### config.mk
export PLATFORM = asap7
export DESIGN_NAME = fir_frame_collector
export DESIGN_NICKNAME = d
export VERILOG_FILES = /design/src/rtl/fir_frame_collector.sv
export SDC_FILE = /design/constraint.sdc
export NUM_CORES = 1
export LEC_CHECK = 0
export ABC_AREA = 1
export BUFFER_PORTS_ARGS = -buffer_cell BUFx2_ASAP7_75t_R
export CAP_MARGIN = 20
export CORE_UTILIZATION = 55
export CORNER = TC
export DETAILED_ROUTE_END_ITERATION = 8
export GPL_TIMING_DRIVEN = 0
export PLACE_DENSITY = 0.77
export SYNTH_ARGS = -nofsm -noshare
export SYNTH_HDL_FRONTEND = slang
export SYNTH_SLANG_ARGS = --single-unit
### constraint.sdc
# times in ps, capacitances in fF
create_clock -name clk -period 440 [get_ports clk]
set_input_delay 22 -clock clk [delete_from_list [all_inputs] [get_ports clk]]
set_output_delay 22 -clock clk [all_outputs]
set_load 5 [all_outputs]
### src/rtl/fir_frame_collector.sv
// fir_frame_collector
//   Sink end of the FIR output stream. Packs FRAME_LEN consecutive valid
//   samples into one frame and hands complete frames to the downstream FFT
//   stage over a valid/ready handshake. Two storage banks are used ping-pong
//   style so one frame can fill while the other waits to be read.
//
// Ports
//   clk          in   rising-edge clock
//   rst          in   synchronous, active-high reset (discards all stored data)
//   fir_valid    in   fir_d holds a valid sample this cycle
//   fir_d        in   FIR output sample (signed, passed through unmodified)
//   frame_clr    in   discard the partially filled frame
//   frame_ready  in   downstream accepts the presented frame this cycle
//   frame_valid  out  a complete frame is presented
//   frame_data   out  frame; sample k at [k*DATA_W +: DATA_W], k=0 is oldest
//   frame_idx    out  sequence number of the presented frame (wraps 255->0)
//   drop_pulse   out  one-cycle pulse: a sample was discarded (both banks full)
module fir_frame_collector #(
  parameter int DATA_W    = 16,
  parameter int FRAME_LEN = 16,
  parameter int IDX_W     = $clog2(FRAME_LEN)
) (
  input  logic                        clk,
  input  logic                        rst,
  input  logic                        fir_valid,
  input  logic [DATA_W-1:0]           fir_d,
  input  logic                        frame_clr,
  input  logic                        frame_ready,
  output logic                        frame_valid,
  output logic [DATA_W*FRAME_LEN-1:0] frame_data,
  output logic [7:0]                  frame_idx,
  output logic                        drop_pulse
);

  typedef enum logic [1:0] {
    EMPTY   = 2'd0,
    FILLING = 2'd1,
    FULL    = 2'd2
  } bank_state_t;

  localparam logic [IDX_W-1:0] LAST_IDX = IDX_W'(FRAME_LEN - 1);

  bank_state_t       bank_state [2];
  logic [DATA_W-1:0] bank_mem   [2][FRAME_LEN];
  logic              wr_bank;
  logic              rd_bank;
  logic [IDX_W-1:0]  wr_idx;
  logic              handshake;

  // The read side is a pure decode of the registered bank state, so the frame
  // appears the cycle after its last sample is written and stays stable.
  assign frame_valid = (bank_state[rd_bank] == FULL);
  assign handshake   = frame_valid & frame_ready;

  always_comb begin
    frame_data = '0;
    for (int k = 0; k < FRAME_LEN; k++) begin
      frame_data[k*DATA_W +: DATA_W] = bank_mem[rd_bank][k];
    end
  end

  always_ff @(posedge clk) begin
    if (rst) begin
      bank_state[0] <= EMPTY;
      bank_state[1] <= EMPTY;
      wr_bank       <= 1'b0;
      rd_bank       <= 1'b0;
      wr_idx        <= '0;
      frame_idx     <= 8'd0;
      drop_pulse    <= 1'b0;
      for (int b = 0; b < 2; b++) begin
        for (int k = 0; k < FRAME_LEN; k++) begin
          bank_mem[b][k] <= '0;
        end
      end
    end else begin
      drop_pulse <= 1'b0;

      // A handshaken bank is only visible as EMPTY to the write side from the
      // next cycle, because the write side below tests the current state.
      // The read bank is FULL and the write bank never is when writing, so
      // the two updates never target the same bank entry.
      if (handshake) begin
        bank_state[rd_bank] <= EMPTY;
        rd_bank             <= ~rd_bank;
        frame_idx           <= frame_idx + 8'd1;
      end

      if (frame_clr) begin
        // Only a partial frame is discarded; completed frames are kept.
        wr_idx <= '0;
        if (bank_state[wr_bank] == FILLING) begin
          bank_state[wr_bank] <= EMPTY;
        end
      end else if (fir_valid) begin
        if (bank_state[wr_bank] == FULL) begin
          drop_pulse <= 1'b1;
        end else begin
          bank_mem[wr_bank][wr_idx] <= fir_d;
          if (wr_idx == LAST_IDX) begin
            bank_state[wr_bank] <= FULL;
            wr_idx              <= '0;
            wr_bank             <= ~wr_bank;
          end else begin
            bank_state[wr_bank] <= FILLING;
            wr_idx              <= wr_idx + 1'b1;
          end
        end
      end
    end
  end

endmodule
### asap7_excerpts/config.mk
# From asap7/config.mk (excerpt)
# The design's config.mk overrides what is set with ?=.
export DONT_USE_CELLS          = *x1p*_ASAP7* *xp*_ASAP7*
export DONT_USE_CELLS          += SDF* ICG*
export PLACE_DENSITY ?= 0.60
export MIN_ROUTING_LAYER       ?= M2
export MIN_CLK_ROUTING_LAYER   ?= M4
export MAX_ROUTING_LAYER       ?= M7
### asap7_excerpts/tech.lef
# From asap7/lef/asap7_tech_1x_201209.lef (excerpt)
LAYER M2
  TYPE ROUTING ;
  DIRECTION HORIZONTAL ;
  WIDTH 0.018 ;
  PITCH 0.045 0.036 ;
END M2
LAYER M3
  TYPE ROUTING ;
  DIRECTION VERTICAL ;
  PITCH 0.036 ;
  WIDTH 0.018 ;
END M3
LAYER M4
  TYPE ROUTING ;
  DIRECTION HORIZONTAL ;
  PITCH 0.048 ;
  WIDTH 0.024 ;
END M4
LAYER M5
  TYPE ROUTING ;
  DIRECTION VERTICAL ;
  PITCH 0.048 ;
  WIDTH 0.024 ;
END M5
LAYER M6
  TYPE ROUTING ;
  DIRECTION HORIZONTAL ;
  PITCH 0.064 ;
  WIDTH 0.032 ;
END M6
LAYER M7
  TYPE ROUTING ;
  DIRECTION VERTICAL ;
  PITCH 0.064 ;
  WIDTH 0.032 ;
  TYPE ROUTING ;
  DIRECTION VERTICAL ;
END M7
# From asap7/lef/asap7sc7p5t_28_R_1x_220121a.lef (excerpt)
SITE asap7sc7p5t
  CLASS CORE ;
  SIZE 0.054 BY 0.270 ;
END asap7sc7p5t
### asap7_excerpts/setRC.tcl
# From asap7/setRC.tcl (excerpt)
# Resistance in kohm and capacitance in fF, per um of wire. Final timing uses extracted values instead.
set_layer_rc -layer M2 -resistance 4.62311E-02 -capacitance 1.84542E-01
set_layer_rc -layer M3 -resistance 3.63251E-02 -capacitance 1.53955E-01
set_layer_rc -layer M4 -resistance 2.03083E-02 -capacitance 1.89434E-01
set_layer_rc -layer M5 -resistance 1.93005E-02 -capacitance 1.71593E-01
set_layer_rc -layer M6 -resistance 1.18619E-02 -capacitance 1.76146E-01
set_layer_rc -layer M7 -resistance 1.25311E-02 -capacitance 1.47030E-01
set_wire_rc -signal -resistance 3.23151E-02 -capacitance 1.73323E-01
set_wire_rc -clock -resistance 5.13971E-02 -capacitance 1.44549E-01
### asap7_excerpts/cells.lib
/* Excerpt of the cell library that the flow read, with its values unchanged. Cells: for some kinds
   of gate, the type with the most total area after synthesis of run 1. It also covers part of the
   worst setup path after synthesis of run 1. Delay tables are given for some arcs of that path.
   Units and nominal conditions, the same in each file, are given once. Other cells, attributes and
   tables are omitted. */
/* asap7/lib/NLDM/asap7sc7p5t_INVBUF_RVT_TT_nldm_220122.lib.gz */
library (asap7sc7p5t_INVBUF_RVT_TT_nldm_211120) {
  delay_model : table_lookup;
  capacitive_load_unit (1,ff);
  leakage_power_unit : "1pW";
  time_unit : "1ps";
  voltage_unit : "1V";
  nom_temperature : 25;
  nom_voltage : 0.7;
  operating_conditions (PVT_0P7V_25C) {
    process : 1;
    temperature : 25;
    voltage : 0.7;
  }
  lu_table_template (delay_template_7x7_x1) {
    variable_1 : input_net_transition;
    variable_2 : total_output_net_capacitance;
  }
  cell (BUFx6f_ASAP7_75t_R) {
    area : 0.1458;
    pin (Y) {
      direction : output;
      function : "A";
      timing () {
        related_pin : "A";
        timing_sense : positive_unate;
        timing_type : combinational;
        cell_fall (delay_template_7x7_x1) {
          index_1 ("5, 10, 20, 40, 80, 160, 320");
          index_2 ("2.88, 5.76, 11.52, 23.04, 46.08, 92.16, 184.32");
          values ( \
            "15.8558, 18.1043, 21.8641, 28.5753, 41.4033, 66.7055, 117.228", \
            "17.6858, 19.9362, 23.7036, 30.4251, 43.2495, 68.5685, 119.083", \
            "21.2604, 23.4789, 27.2467, 33.9522, 46.7578, 72.028, 122.543", \
            "27.2737, 29.6023, 33.501, 40.2615, 53.0502, 78.4474, 128.971", \
            "35.5785, 38.1133, 42.1747, 49.1103, 61.9839, 87.2891, 137.748", \
            "46.8189, 49.6562, 54.0969, 61.3466, 74.2953, 99.6163, 150.213", \
            "62.2754, 65.5446, 70.569, 78.3292, 91.6669, 116.761, 167" \
          );
        }
      }
    }
    pin (A) {
      direction : input;
      capacitance : 1.20287;
    }
  }
}
/* asap7/lib/NLDM/asap7sc7p5t_OA_RVT_TT_nldm_211120.lib.gz */
library (asap7sc7p5t_OA_RVT_TT_nldm_211120) {
  cell (OAI21x1_ASAP7_75t_R) {
    area : 0.11664;
    leakage_power () {
      value : 140.085;
    }
    pin (Y) {
      direction : output;
      function : "(!A1 * !A2) + (!B)";
    }
    pin (A1) {
      direction : input;
      capacitance : 1.1124;
    }
    pin (A2) {
      direction : input;
      capacitance : 0.952497;
    }
    pin (B) {
      direction : input;
      capacitance : 1.25069;
    }
  }
}
/* asap7/lib/NLDM/asap7sc7p5t_SEQ_RVT_TT_nldm_220123.lib */
library (asap7sc7p5t_SEQ_RVT_TT_nldm_220123) {
  cell (DFFHQNx1_ASAP7_75t_R) {
    area : 0.2916;
    leakage_power () {
      value : 229.737;
    }
    pin (QN) {
      direction : output;
      function : "IQN";
    }
    pin (CLK) {
      direction : input;
      capacitance : 0.474736;
    }
    pin (D) {
      direction : input;
      capacitance : 0.558822;
    }
    ff (IQN,IQNN) {
      clocked_on : "CLK";
      next_state : "!D";
    }
  }
}
/* asap7/lib/NLDM/asap7sc7p5t_SIMPLE_RVT_TT_nldm_211120.lib.gz */
library (asap7sc7p5t_SIMPLE_RVT_TT_nldm_211120) {
  lu_table_template (delay_template_7x7_x1) {
    variable_1 : input_net_transition;
    variable_2 : total_output_net_capacitance;
  }
  cell (NAND2x1_ASAP7_75t_R) {
    area : 0.08748;
    pin (Y) {
      direction : output;
      function : "(!A) + (!B)";
      timing () {
        related_pin : "B";
        timing_sense : negative_unate;
        timing_type : combinational;
        cell_fall (delay_template_7x7_x1) {
          index_1 ("5, 10, 20, 40, 80, 160, 320");
          index_2 ("0.72, 1.44, 2.88, 5.76, 11.52, 23.04, 46.08");
          values ( \
            "6.5223, 8.65977, 12.8212, 21.0656, 37.5115, 70.413, 136.198", \
            "8.14373, 10.2745, 14.4145, 22.6994, 39.1016, 72.107, 137.834", \
            "10.2158, 13.1088, 17.7457, 25.9856, 42.3784, 75.3163, 141.036", \
            "12.9037, 16.8992, 23.1671, 32.7547, 49.335, 82.1571, 147.899", \
            "15.9811, 21.3879, 30.0204, 43.0511, 62.8081, 95.4389, 161.352", \
            "19.2702, 26.6206, 38.4652, 56.308, 82.4591, 122.475, 188.335", \
            "21.6028, 31.7518, 47.6553, 72.2157, 108.6, 161.703, 241.635" \
          );
        }
      }
    }
    pin (A) {
      direction : input;
      capacitance : 0.990183;
    }
    pin (B) {
      direction : input;
      capacitance : 0.990331;
    }
  }
  cell (NAND3x1_ASAP7_75t_R) {
    area : 0.16038;
    leakage_power () {
      value : 116.986;
    }
    pin (Y) {
      direction : output;
      function : "(!A) + (!B) + (!C)";
    }
    pin (A) {
      direction : input;
      capacitance : 1.29358;
    }
    pin (B) {
      direction : input;
      capacitance : 1.26033;
    }
    pin (C) {
      direction : input;
      capacitance : 1.208;
    }
  }
  cell (NOR2x1_ASAP7_75t_R) {
    area : 0.08748;
    leakage_power () {
      value : 82.0628;
    }
    pin (Y) {
      direction : output;
      function : "(!A * !B)";
    }
    pin (A) {
      direction : input;
      capacitance : 1.00136;
    }
    pin (B) {
      direction : input;
      capacitance : 1.01718;
    }
  }
}
== Word level (Yosys, flattened, before mapping) ==
Memories as Yosys holds them, arrays and structs flattened. A register that Yosys moved wholly into a read port is not among the register bits.
Index checks and enable logic that the tools add are counted.

* Memories kept: 2
* Latch bits: 0
* Bits in registers: 15
* Word-level logic and storage cells: 79
* RAM bits: 516
* Output and inout bits: 266
* Bits in read-only memories: 0
* Input port bits: 21

{| class="wikitable"
|+ Memories
! name !! depth !! bits a word !! read ports !! clocked after Yosys merged registers in !! wr ports !! RTL line !! source
|-
| bank_mem || 2 || 256 || 1 || 1 || 2 || 44 || <nowiki>logic [DATA_W-1:0] bank_mem [2][FRAME_LEN];</nowiki>
|-
| bank_state || 2 || 2 || 2 || 2 || 2 || 43 || <nowiki>bank_state_t bank_state [2];</nowiki>
|}

* Bitwise logic cells: 9
* Reductions and logical operators: 8
* Multipliers: 0
* Multiplexer cells: 47
* Eq/ne operators: 4
* $lt $le $gt $ge: 2
* Div/mod/pow operators: 0
* $add $sub $neg: 2
* Shift operators: 0

{| class="wikitable"
|+ Operator list
! cell !! number
|-
| 256-bit two-way mux || 3
|-
| 256-bit OR reduction || 1
|-
| 16-bit demux with 4-bit select || 1
|-
| 1-bit two-way mux || 37
|-
| 16-bit two-way mux || 1
|-
| 8-bit by 1-bit adder with 8-bit output (second input constant) || 1
|-
| 2-bit two-way mux || 4
|-
| 2-bit OR reduction || 3
|-
| 5-bit greater-or-equal comparator (second input constant) || 1
|-
| 5-bit by 1-bit < comparator with 1-bit output (second input constant) || 1
|-
| 1-bit NOT || 5
|-
| 4-bit NOT with 5-bit output || 1
|-
| 4-bit by 1-bit adder with 4-bit output (second input constant) || 1
|-
| 2-bit == test (second input constant) || 2
|-
| 4-bit == test (second input constant) || 1
|-
| 4-bit two-way mux || 1
|-
| 4-bit AND reduction || 1
|-
| 3-bit OR reduction || 1
|-
| 2-bit by 1-bit == test with 1-bit output (second input constant) || 1
|-
| 1-bit OR || 2
|-
| 2-bit AND reduction || 1
|-
| 1-bit AND || 1
|-
| 1-bit logical AND || 1
|}

== Longest topological paths before layout ==
Gate-level depths: netlist of run 1.

* Word-level depth: 11
* Depth in mapped cells: 11
* Depth with buffers taken out: 8

== Worst setup path before layout of run 1 ==
OpenSTA, ideal clock, no wires.

* Path kind: reg2reg
* Start: register with a tool-made name
* End: memory bank_mem[1][117] (netlist name)
* Stages on the path, launching flop included: 11
* Data required time: 419.5 ps
* Period minus slack after synthesis: 347.5 ps
* Slack: 92.5 ps
* Arrival: 327.0 ps
* Library setup time: 20.5 ps
* Buffers on the path: 2
* Cell sequence: DFFHQNx1 INVx3 NAND2x1 NAND2x1 OAI21x1 NOR2x2 BUFx6f AOI21x1 BUFx6f NAND2x2 NAND2x2

{| class="wikitable"
|+ RTL lines
! what !! RTL line
|-
| end: declaration || 44
|}

== The excerpt's cells in the synthesized netlist of run 1 ==
{| class="wikitable"
|+ Cells by type
! cell !! number !! area of all instances (um^2)
|-
| DFFHQNx1 || 533 || 155.423
|-
| OAI21x1 || 502 || 58.553
|-
| NAND3x1 || 236 || 37.850
|-
| NAND2x1 || 428 || 37.441
|-
| NOR2x1 || 184 || 16.096
|-
| BUFx6f || 9 || 1.312
|-
| types not in the excerpt (20) || 901 || 75.612
|-
| total || 2793 || 382.288
|}

== Cell delays on the worst setup path before layout of run 1 ==
OpenSTA, ideal clock, no wires.

* Path kind: reg2reg
* Clock arrival at the launching flip-flop: 0.0 ps

{| class="wikitable"
|+ Arcs
! cell !! timing arc !! transitions !! input transition (ps) !! output load (fF) !! arc delay (ps)
|-
| DFFHQNx1 || CLK to QN || rise to rise || 0.0 || 5.72 || 71.1
|-
| INVx3 || A to Y || rise to fall || 60.5 || 3.96 || 19.3
|-
| NAND2x1 || B to Y || fall to rise || 21.9 || 0.99 || 15.1
|-
| NAND2x1 || B to Y || rise to fall || 23.6 || 1.64 || 14.5
|-
| OAI21x1 || A1 to Y || fall to rise || 17.1 || 6.54 || 36.9
|-
| NOR2x2 || B to Y || rise to fall || 63.2 || 6.70 || 33.5
|-
| BUFx6f || A to Y || fall to fall || 37.2 || 9.03 || 30.9
|-
| AOI21x1 || B to Y || fall to rise || 15.7 || 7.13 || 38.8
|-
| BUFx6f || A to Y || rise to rise || 68.7 || 20.38 || 42.6
|-
| NAND2x2 || B to Y || rise to fall || 35.3 || 2.04 || 14.0
|-
| NAND2x2 || B to Y || fall to rise || 16.1 || 0.56 || 10.2
|}

* Arrival: 327.0 ps
* Data required time: 419.5 ps
* Slack: 92.5 ps

==> results of run 1 <==
-- worst register-to-register path: stages, from the launching register on --
cell      delay [ps]
DFFHQNx1          80
INVx3             22
NAND2x1           19
NAND2x1           15
OAI21x1           39
NOR2x2            42
BUFx6f            37
AOI21x1           55
BUFx6f            49
NAND2x2           17
NAND2x2           13
-- logic make-up after synthesis --
logic type             after synthesis
and+or+nand+nor                   1022
AOI/OAI and AO/OA                  813
DFF                                533
buffers and inverters              425
-- per-stage QoR --
| stage | util (%) | hold slack (ps) | cells | total power, uW | worst slack, ps |
|---|---|---|---|---|---|
| after floorplan | - | 31.5 | 2793 | 1710 | 92.5 |
| after global placement | 59.6 | 50.5 | 3321 | 1740 | 49.8 |
| after detailed placement | 59.6 | 50.1 | 3321 | 1750 | 46.2 |
| after CTS | 62.4 | 0.0679 | 3455 | 2860 | 4.60 |
| after global routing | 62.4 | 0.306 | 3455 | 2900 | -5.31 |
| final | 62.4 | 4.91 | 3455 | 2860 | 4.24 |
-- layer usage --
layer	GRT usage (%)	share of wire (%)
M2	34.6	37
M3	29.8	48
M4	4.49	13
M5	2.13	2.5
M6	0	0.060
M7	0	0
-- synthesized netlist by cell type --
cell type / number / area share, %
NOR2x2: 2 / 0.076
DFFHQNx1: 533 / 41
AND2x2: 122 / 2.8
NOR3x1: 4 / 0.17
OR4x1: 2 / 0.053
BUFx6f: 9 / 0.34
NOR2x1: 184 / 4.2
AND2x4: 5 / 0.19
NAND2x2: 28 / 1.1
INVx1: 195 / 2.2
BUFx2: 161 / 3.1
NAND2x1: 428 / 9.8
INVx3: 1 / 0.019
AND4x1: 1 / 0.027
NOR3x2: 1 / 0.076
BUFx4f: 3 / 0.092
BUFx3: 50 / 1.1
AOI211x1: 1 / 0.046
INVx2: 6 / 0.092
AND3x1: 9 / 0.21
AO21x1: 152 / 3.5
AOI21x1: 135 / 4.1
OAI21x1: 502 / 15
NAND3x1: 236 / 9.9
OA21x2: 4 / 0.11
OAI22x1: 19 / 0.72
-- power breakdown --
part	switching, uW	leakage (uW)	internal [uW]	total (uW)
logic	154	0.285	56.9	211
clock network	519	0.0212	638	1160
registers	17.7	0.117	1480	1490
-- area by class of cell --
type / instances / area (um^2)
multi-input combinational: 1835 / 200
clock buffer: 46 / 13.1
inverter: 202 / 8.97
clock inverter: 7 / 0.612
tap: 243 / 7.09
sequential: 533 / 155
fill: 3528 / 259
buffer: 223 / 17.8
timing repair buffer: 366 / 26.7
-- cell usage in the layout, fill, tap and decap left out, drive strengths merged --
| cell type | n |
|---|---|
| BUF | 635 |
| INV | 209 |
| NAND3 | 236 |
| OAI21 | 502 |
| OAI22 | 19 |
| OR4 | 2 |
| OA21 | 4 |
| AOI21 | 135 |
| NOR2 | 186 |
| AOI211 | 1 |
| AND4 | 1 |
| NOR3 | 5 |
| AND3 | 9 |
| DFFHQN | 533 |
| AND2 | 127 |
| AO21 | 152 |
| NAND2 | 456 |
-- registers in the layout, indices dropped and copies added (netlist names), named ones only --
signal	cells
wr_idx	4
drop_pulse	1
rd_bank	1
frame_idx	8
bank_state	4
wr_bank	1
bank_mem	512
-- repair_timing --
action | in CTS | in global routing
pin swaps | 0 | 0
resized for setup | 5 | 0
endpoints found under the hold margin | 71 | 0
hold buffers | 81 | 0
setup endpoints to repair | 100 | 34
-- path summary, 6_finish.rpt --
| path | from | end | slack, ps | cells past startpoint |
|---|---|---|---|---|
| min reg2reg | bank_mem[0][99] | bank_mem[0][99] | 51 | 1 |
| max reg2reg | register | bank_mem[1][121] | 33 | 10 |
| max | register | frame_data[179] | 4 | 7 |
| min | frame_ready | register | 5 | 6 |
==> results by group, run 1 <==
Critical path
  • Startpoint Class: register
  • CP Cell Sequence: BUFx2, INVx2, BUFx3, BUFx2, BUFx2, AOI21x1, BUFx2
  • CP Class: reg2out
  • Crit path max-delay family: buffers and inverters
  • Slowest stage delay, CP: slightly below 50 ps
  • Crit-path max FO: 10
  • Crit-path most repeated cell: BUFx2
  • CP Buf/Inv Count: 6
  • Crit path DAT: 414 ps
  • Slowest cell on the critical path: BUFx2
  • Worst setup EP type: output pin
  • Required time of the worst setup path: roughly 420 ps

Global routing
  • Number of global-route vias before repair: ~24000
  • All-Layer GR Usage: between 10% and 20%
  • Largest net degree at the start of global routing: 25
  • Global route total overflow: 0
  • First-pass GRT wire length: around 14000 um

Cells and area
  • Area Growth Syn to Fin: 12.4%
  • Share of cells above drive strength 1: about a quarter
  • Fin area: approximately 430 um^2
  • # diodes: 0
  • Final Net Count: between 3000 and 4000

Floorplan
  • Die ar.: between 800 and 900 um^2
  • Initial Util: between 50% and 60%
  • Die Wd: approximately 28 um
  • Die H: ~28 um
  • I/O pin count: 287
  • CORE AREA: between 600 and 700 um^2
  • Row count: 97

Synth
  • Sequential share of the synthesized area: 40.7%
  • Mapped Avg Cell Area: around 0.14 um^2
  • XOR/XNOR Fraction of Synth Area: 0%
  • Adder and majority gate portion of the synthesized area: 0%
  • Synth cell types: 26
  • Largest family of logic cells by synthesized area: simple AND/OR/NAND/NOR gates
  • Syn_nets: between 2000 and 3000
  • Post-synthesis simple-gate area fraction: around 29%
  • Synthesized area: 382 um^2
  • Ys Warns: 1
  • Syn Inst Count: 2793
  • Complex-gate fraction of the synthesized area: 23.8%
  • Synthesized flop and latch total: about 530

Status
  • Status: completed

Clock network
  • Reg clk slew, reported paths: 20 ps
  • CTS sink count: roughly 530
  • Num CTS Buffers: 29
  • Maximum clock path buffer count: 3
  • Worst-Skew Late Latency: a little over 100 ps
  • Root Driver: BUFx8
  • TritonCTS clock tree: done
  • Setup bufs post-CTS: 0
  • H-tree Lvls: 1

Placement
  • DP Wirelength: a little over 7000 um
  • Gpl congestion: ~0.60
  • Area after DPL: ~400 um^2
  • Input/output buffers: ~290

Routing
  • First drt pass iteration count: 4
  • DR WL M3: 4820 um
  • M2 Wirelength: between 3000 and 4000 um
  • Wirelength, routed: approximately 10000 um
  • # DRC: 0
  • ANT nets after route: 0
  • Vias: 26800
  • Routed WL per cell: 2.89 um
  • M4 WL post-DR: between 1000 and 1500 um
  • DR vias/cell: 7.76
  • Initial DRC count: ~460

Pwr
  • Pwr dens: roughly 6700 mW/mm^2
  • Pleak: 0.423 uW
  • Peak VDD IR: 3.72 mV

STA
  • Fmax: about 2300 MHz
  • Max-slew headroom: between 60 and 70%
  • Setup TNS: 0 ps
  • Final setup vio count: 0
  • Measured slew at the worst slew-check pin: approximately 120 ps
  • Fin. max-slew vios: 0
  • Post-Route Skew: between 10 and 15 ps
  • Final hold violation count: 0
  • Unrepaired setup endpoints after global routing: yes
  • Crit share post-route: around 99%
  • Period minus WS final: 436 ps

Flow run
  • Max Cap Viol: 0

Hold path
  • Min-Delay Path Class: in2reg
No activity file was read; power rests on OpenSTA's default activity.
==> run 2, diff against run 1 <==
CORE_ASPECT_RATIO = 0.6   (was not set)
==> results by group, run 2 (synthesis results as in run 1) <==
Global routing
  • M4 Usage GRT: 5.99%
  • M2 usage: 36.7%
  • Largest net degree at the start of global routing: 29
  • First-pass GRT wire length: roughly 15000 um
  • Routing usage on M3: 28.3%
  • All-Layer GR Usage: around 15%
  • GRT busiest layer: M2
  • Global route total overflow: 0
  • Number of global-route vias before repair: between 20000 and 25000

Placement
  • Input/output buffers: about 290
  • DP Wirelength: ~7600 um
  • Area after DPL: approximately 400 um^2
  • Gpl congestion: 0.605

Clock network
  • Reg clk slew, reported paths: 23 ps
  • Root Driver: BUFx8
  • CTS sink count: approximately 530
  • Maximum clock path buffer count: 3
  • Num CTS Buffers: 26
  • Worst-Skew Late Latency: between 100 and 150 ps
  • TritonCTS clock tree: done
  • H-tree Lvls: 1
  • Setup bufs post-CTS: 0

Critical path
  • Required time of the worst setup path: roughly 420 ps
  • Crit-path max FO: 10
  • Worst r2r path cells: 10
  • Slowest stage delay, CP: 50 ps
  • Crit path max-delay family: buffers and inverters
  • Crit path DAT: slightly above 400 ps
  • Crit path depth: 7
  • CP Class: reg2out
  • Slowest cell on the critical path: DFFHQNx1
  • Startpoint Class: register
  • CP Buf/Inv Count: 6
  • Crit-path most repeated cell: BUFx3
  • Worst setup EP type: output pin
  • CP Cell Sequence: BUFx2, INVx1, BUFx3, BUFx3, BUFx3, AOI21x1, BUFx2

Cells and area
  • Area Growth Syn to Fin: 11.0%
  • Share of cells above drive strength 1: between 20% and 30%
  • # diodes: 0
  • Fin area: between 400 and 500 um^2
  • Filler cells: roughly 3400
  • Largest Register: bank_mem
  • Most common cell after layout, fill and taps aside: DFFHQNx1
  • Biggest regs: bank_mem x512, frame_idx x8
  • Most frequent cells in the layout: DFFHQNx1 (533), OAI21x1 (502), BUFx2 (498), NAND2x1 (428), NAND3x1 (236)
  • Number of flip-flops under the largest register name: a little over 500
  • Final Net Count: between 3000 and 4000

Floorplan
  • Die Wd: roughly 36 um
  • Initial Util: 55.6%
  • Row count: 75
  • I/O pin count: around 290
  • Die H: roughly 22 um
  • CORE AREA: slightly below 700 um^2
  • Die ar.: 808 um^2

STA
  • Unrepaired setup endpoints after global routing: no
  • Measured slew at the worst slew-check pin: approximately 120 ps
  • Fin. max-slew vios: 0
  • Setup TNS: 0 ps
  • Max-slew headroom: slightly above 60%
  • Crit share post-route: slightly below 100%
  • Final setup vio count: 0
  • Fmax: ~2300 MHz
  • Final hold violation count: 0
  • Post-Route Skew: 12.7 ps
  • Period minus WS final: between 400 and 500 ps

Routing
  • First drt pass iteration count: 5
  • Routed WL per cell: between 3 and 4 um
  • Vias: between 20000 and 30000
  • ANT nets after route: 0
  • Initial DRC count: just under 500
  • Wirelength, routed: just over 10000 um
  • DR vias/cell: 8.11
  • # DRC: 0

Pwr
  • Total power: ~2700 uW
  • Pwr dens: 6350 mW/mm^2
  • Pleak: about 0.42 uW
  • Peak VDD IR: 3.05 mV

Hold path
  • Worst Hold Depth: 6
  • Min-Delay Path Class: in2reg

Status
  • Status: completed

Flow run
  • Max Cap Viol: 0
==> run 2: cell count changes in the layout (fill, tap and decap cells not counted) <==
cell          before  now
INVx8              1    0
INVx5              1    3
INVx1            194  195
BUFx2            525  498
INVx2              7    6
BUFx16f           26   24
BUFx3             54   63
BUFx10             8    3
BUFx24             5    1
INVx3              6    5
INVx6              0    4
CKINVDCx5p33       0    1
==> run 2: final timing paths <==
kind / startpoint / to / slack, ps
max: register / frame_data[177] / 11
min: fir_d[8] / bank_mem[0][8] / 0.8
max reg2reg: register / bank_mem[1][154] / 37
min reg2reg: bank_mem[0][8] / bank_mem[0][8] / 50
==> run 2: per-stage QoR <==
| step | instances | worst slack, ps | utilization [%] | hold WS, ps |
|---|---|---|---|---|
| 6_report | 3376 | 10.6 | 61.7 | 0.803 |
| 3_5_place_dp | 3266 | 50.5 | 59.4 | 50.8 |
| 5_1_grt | 3376 | 0.576 | 61.7 | 2.03 |
| 2_1_floorplan | 2793 | 92.5 | - | 31.5 |
| 4_1_cts | 3376 | 3.79 | 61.7 | 0.203 |
| 3_3_place_gp | 3266 | 52.9 | 59.4 | 50.2 |
==> run 2: power breakdown <==
group          switching (uW)  internal [uW]  leakage, uW
sequential               17.9           1470        0.117
combinational             157           56.9        0.283
clock                     516            476       0.0164
total                     691           2000        0.417
==> run 2: worst reg2reg max path, stage delays in order, from the launching register on <==
cell and delay (ps):
DFFHQNx1 81, INVx3 22, NAND2x1 16, NAND2x1 16, OAI21x1 42, BUFx6f 39, NOR2x1 24, AOI21x1 55
BUFx3 59, OAI21x1 19, NAND2x1 15
==> run 2: area by class of cell <==
cell class	count	area, um^2	area share, %
Buffer	223	18.0	4.23
Clock buffer	34	9.58	2.26
Timing Repair Buffer	349	25.4	6.00
Clock inverter	12	1.39	0.326
Inverter	202	8.95	2.11
Multi-Input combinational cell	1835	200	47.2
Sequential cell	533	155	36.6
Tap cell	188	5.48	1.29
==> run 2: per-layer routing <==
metal,up-vias,wire length (um)
M1,9812,-
M3,2132,4640
M2,15100,3860
M4,303,1520
M7,-,0
M5,4,277
M6,0,19
==> run 2: timing repair <==
action / in CTS / in global routing
hold buffers: 64 / 0
setup endpoints to repair: 94 / 127
gates resized for setup: 2 / 11
pin swaps: 0 / 0
hold endpoints to repair: 71 / 0
==> run 3, diff against run 2 <==
MAX_ROUTING_LAYER = M5   (was not set)
==> results by group, run 3 (synthesis results as in run 1) <==
STA
  • Max-slew headroom: between 60% and 70%
  • Fin. max-slew vios: 0
  • Worst hold slack: ~6.3 ps
  • Fmax: about 2300 MHz
  • Fin worst setup slack: between 10 and 15 ps
  • Unrepaired setup endpoints after global routing: no
  • Measured slew at the worst slew-check pin: 125 ps
  • Crit share post-route: between 90% and 100%
  • Setup TNS: 0 ps
  • Post-Route Skew: roughly 12 ps
  • Period minus WS final: ~430 ps
  • Final setup vio count: 0
  • Final hold violation count: 0

Cells and area
  • Largest Register: bank_mem
  • Final Net Count: about 3200
  • Share of cells above drive strength 1: between 20% and 30%
  • Non-filler cells, final: ~3400
  • Most common cell after layout, fill and taps aside: DFFHQNx1
  • Biggest regs: bank_mem x512, frame_idx x8
  • # diodes: 0
  • Most frequent cells in the layout: DFFHQNx1 (533), OAI21x1 (502), BUFx2 (498), NAND2x1 (428), NAND3x1 (236)
  • Number of flip-flops under the largest register name: roughly 500
  • Area Growth Syn to Fin: 11.0%
  • Filler cells: about 3400

Pwr
  • Peak VDD IR: about 3.1 mV
  • Reg power frac: between 50% and 60%
  • Combinational Power Share: around 8.0%
  • Pleak: 0.417 uW
  • Net Sw Frac: approximately a quarter
  • Pwr dens: approximately 6300 mW/mm^2
  • Sw power: between 600 and 700 uW
  • Clock Power Share: between 30% and 40%
  • Cell-internal power: about 2000 uW

Global routing
  • Global route total overflow: 0
  • Largest net degree at the start of global routing: 29
  • First-pass GRT wire length: around 15000 um
  • Number of global-route vias before repair: 24200
  • All-Layer GR Usage: 19.5%

Floorplan
  • CORE AREA: between 600 and 700 um^2
  • Die H: roughly 22 um
  • Die Wd: 36.0 um
  • I/O pin count: ~290
  • Die ar.: a little over 800 um^2
  • Row count: 75
  • Initial Util: a little under three fifths

Critical path
  • CP Buf/Inv Count: 6
  • Crit-path max FO: 10
  • CP Class: reg2out
  • CP Cell Sequence: BUFx2, INVx1, BUFx3, BUFx3, BUFx3, AOI21x1, BUFx2
  • Startpoint Class: register
  • Crit-path most repeated cell: BUFx3
  • Crit path DAT: roughly 400 ps
  • Slowest stage delay, CP: about 50 ps
  • Worst setup EP type: output pin
  • Crit path max-delay family: buffers and inverters
  • Slowest cell on the critical path: DFFHQNx1
  • Required time of the worst setup path: ~420 ps

Routing
  • M4 WL post-DR: 1340 um
  • DR vias/cell: 8.12
  • First drt pass iteration count: 4
  • ANT nets after route: 0
  • M2 Wirelength: around 4100 um
  • Vias: ~27000
  • Routed WL per cell: slightly above 3 um
  • DR WL M3: approximately 4700 um
  • # DRC: 0
  • Wirelength, routed: between 10000 and 15000 um
  • Initial DRC count: approximately 490

Clock network
  • Worst-Skew Late Latency: just over 100 ps
  • H-tree Lvls: 1
  • Maximum clock path buffer count: 3
  • Setup bufs post-CTS: 0
  • Root Driver: BUFx8
  • Reg clk slew, reported paths: a little under 20 ps
  • Num CTS Buffers: 26
  • CTS sink count: around 530
  • TritonCTS clock tree: done

Placement
  • DP Wirelength: about 7600 um
  • Pre-CTS WS: approximately 50 ps
  • Dpl cells: ~3300
  • Gpl congestion: between 0.6 and 0.7
  • Input/output buffers: approximately 290

Hold path
  • Min-Delay Path Class: in2reg

Status
  • Status: completed

Flow run
  • Max Cap Viol: 0
==> run 3: cell counts in the layout (fill, tap and decap cells not counted) <==
No cell type changed its count.
==> run 3: worst reg2reg max path: cells and delay by family, from the launching register on <==
family	cells	stage delay, ps
buffers and inverters	3	107
AND/OR/NAND/NOR	5	106
AO/OA/AOI/OAI	2	92
flip-flops	1	80
==> run 3: worst paths after layout <==
path	start	end	slack, ps	cells past startpoint
worst max-delay path	register	frame_data[177]	13	7
worst min-delay path	fir_valid	drop_pulse	6	6
worst max register to register	register	bank_mem[1][119]	39	10
worst min register to register	bank_mem[0][8]	bank_mem[0][8]	50	1
==> run 3: power groups by stage <==
| stage | clock (uW) | sequential (uW) | combinational (uW) |
|---|---|---|---|
| floorplan | 0 | 1540 | 165 |
| global placement | 0 | 1550 | 198 |
| detailed placement | 0 | 1550 | 202 |
| CTS | 986 | 1490 | 211 |
| global route | 1030 | 1490 | 221 |
| finish | 990 | 1490 | 215 |
==> run 3: per-stage QoR <==
step | instance area, um^2 | power (uW) | utilization [%]
after floorplan | 382 | 1710 | -
after detailed placement | 409 | 1750 | 59.4
after global placement | 409 | 1740 | 59.4
after CTS | 424 | 2690 | 61.7
after global routing | 424 | 2730 | 61.7
final | 424 | 2690 | 61.7
==> run 3: what timing repair did <==
action	CTS	global route
endpoints found under the hold margin	71	0
setup endpoints to repair	96	131
hold buffers	64	0
resized for setup	2	11
==> run 3: final cells by class <==
class / count / area, um^2 / share of cell area (%)
well taps: 188 / 5.48 / 1.29
clock inverters: 12 / 1.39 / 0.326
clock buffers: 34 / 9.58 / 2.26
repair buffers: 349 / 25.4 / 6.00
flip-flops and latches: 533 / 155 / 36.6
inverters: 202 / 8.95 / 2.11
multi-input cells: 1835 / 200 / 47.2
plain buffers: 223 / 18.0 / 4.23
==> run 3: metal layers <==
| layer | share of wire, % | GRT usage (%) | vias up |
|---|---|---|---|
| M7 | 0 | - | - |
| M6 | 0 | - | 0 |
| M5 | 2.4 | 2.14 | 0 |
| M4 | 13 | 4.33 | 288 |
| M3 | 45 | 28.6 | 2022 |
| M2 | 39 | 38.2 | 15300 |
| M1 | - | - | 9812 |
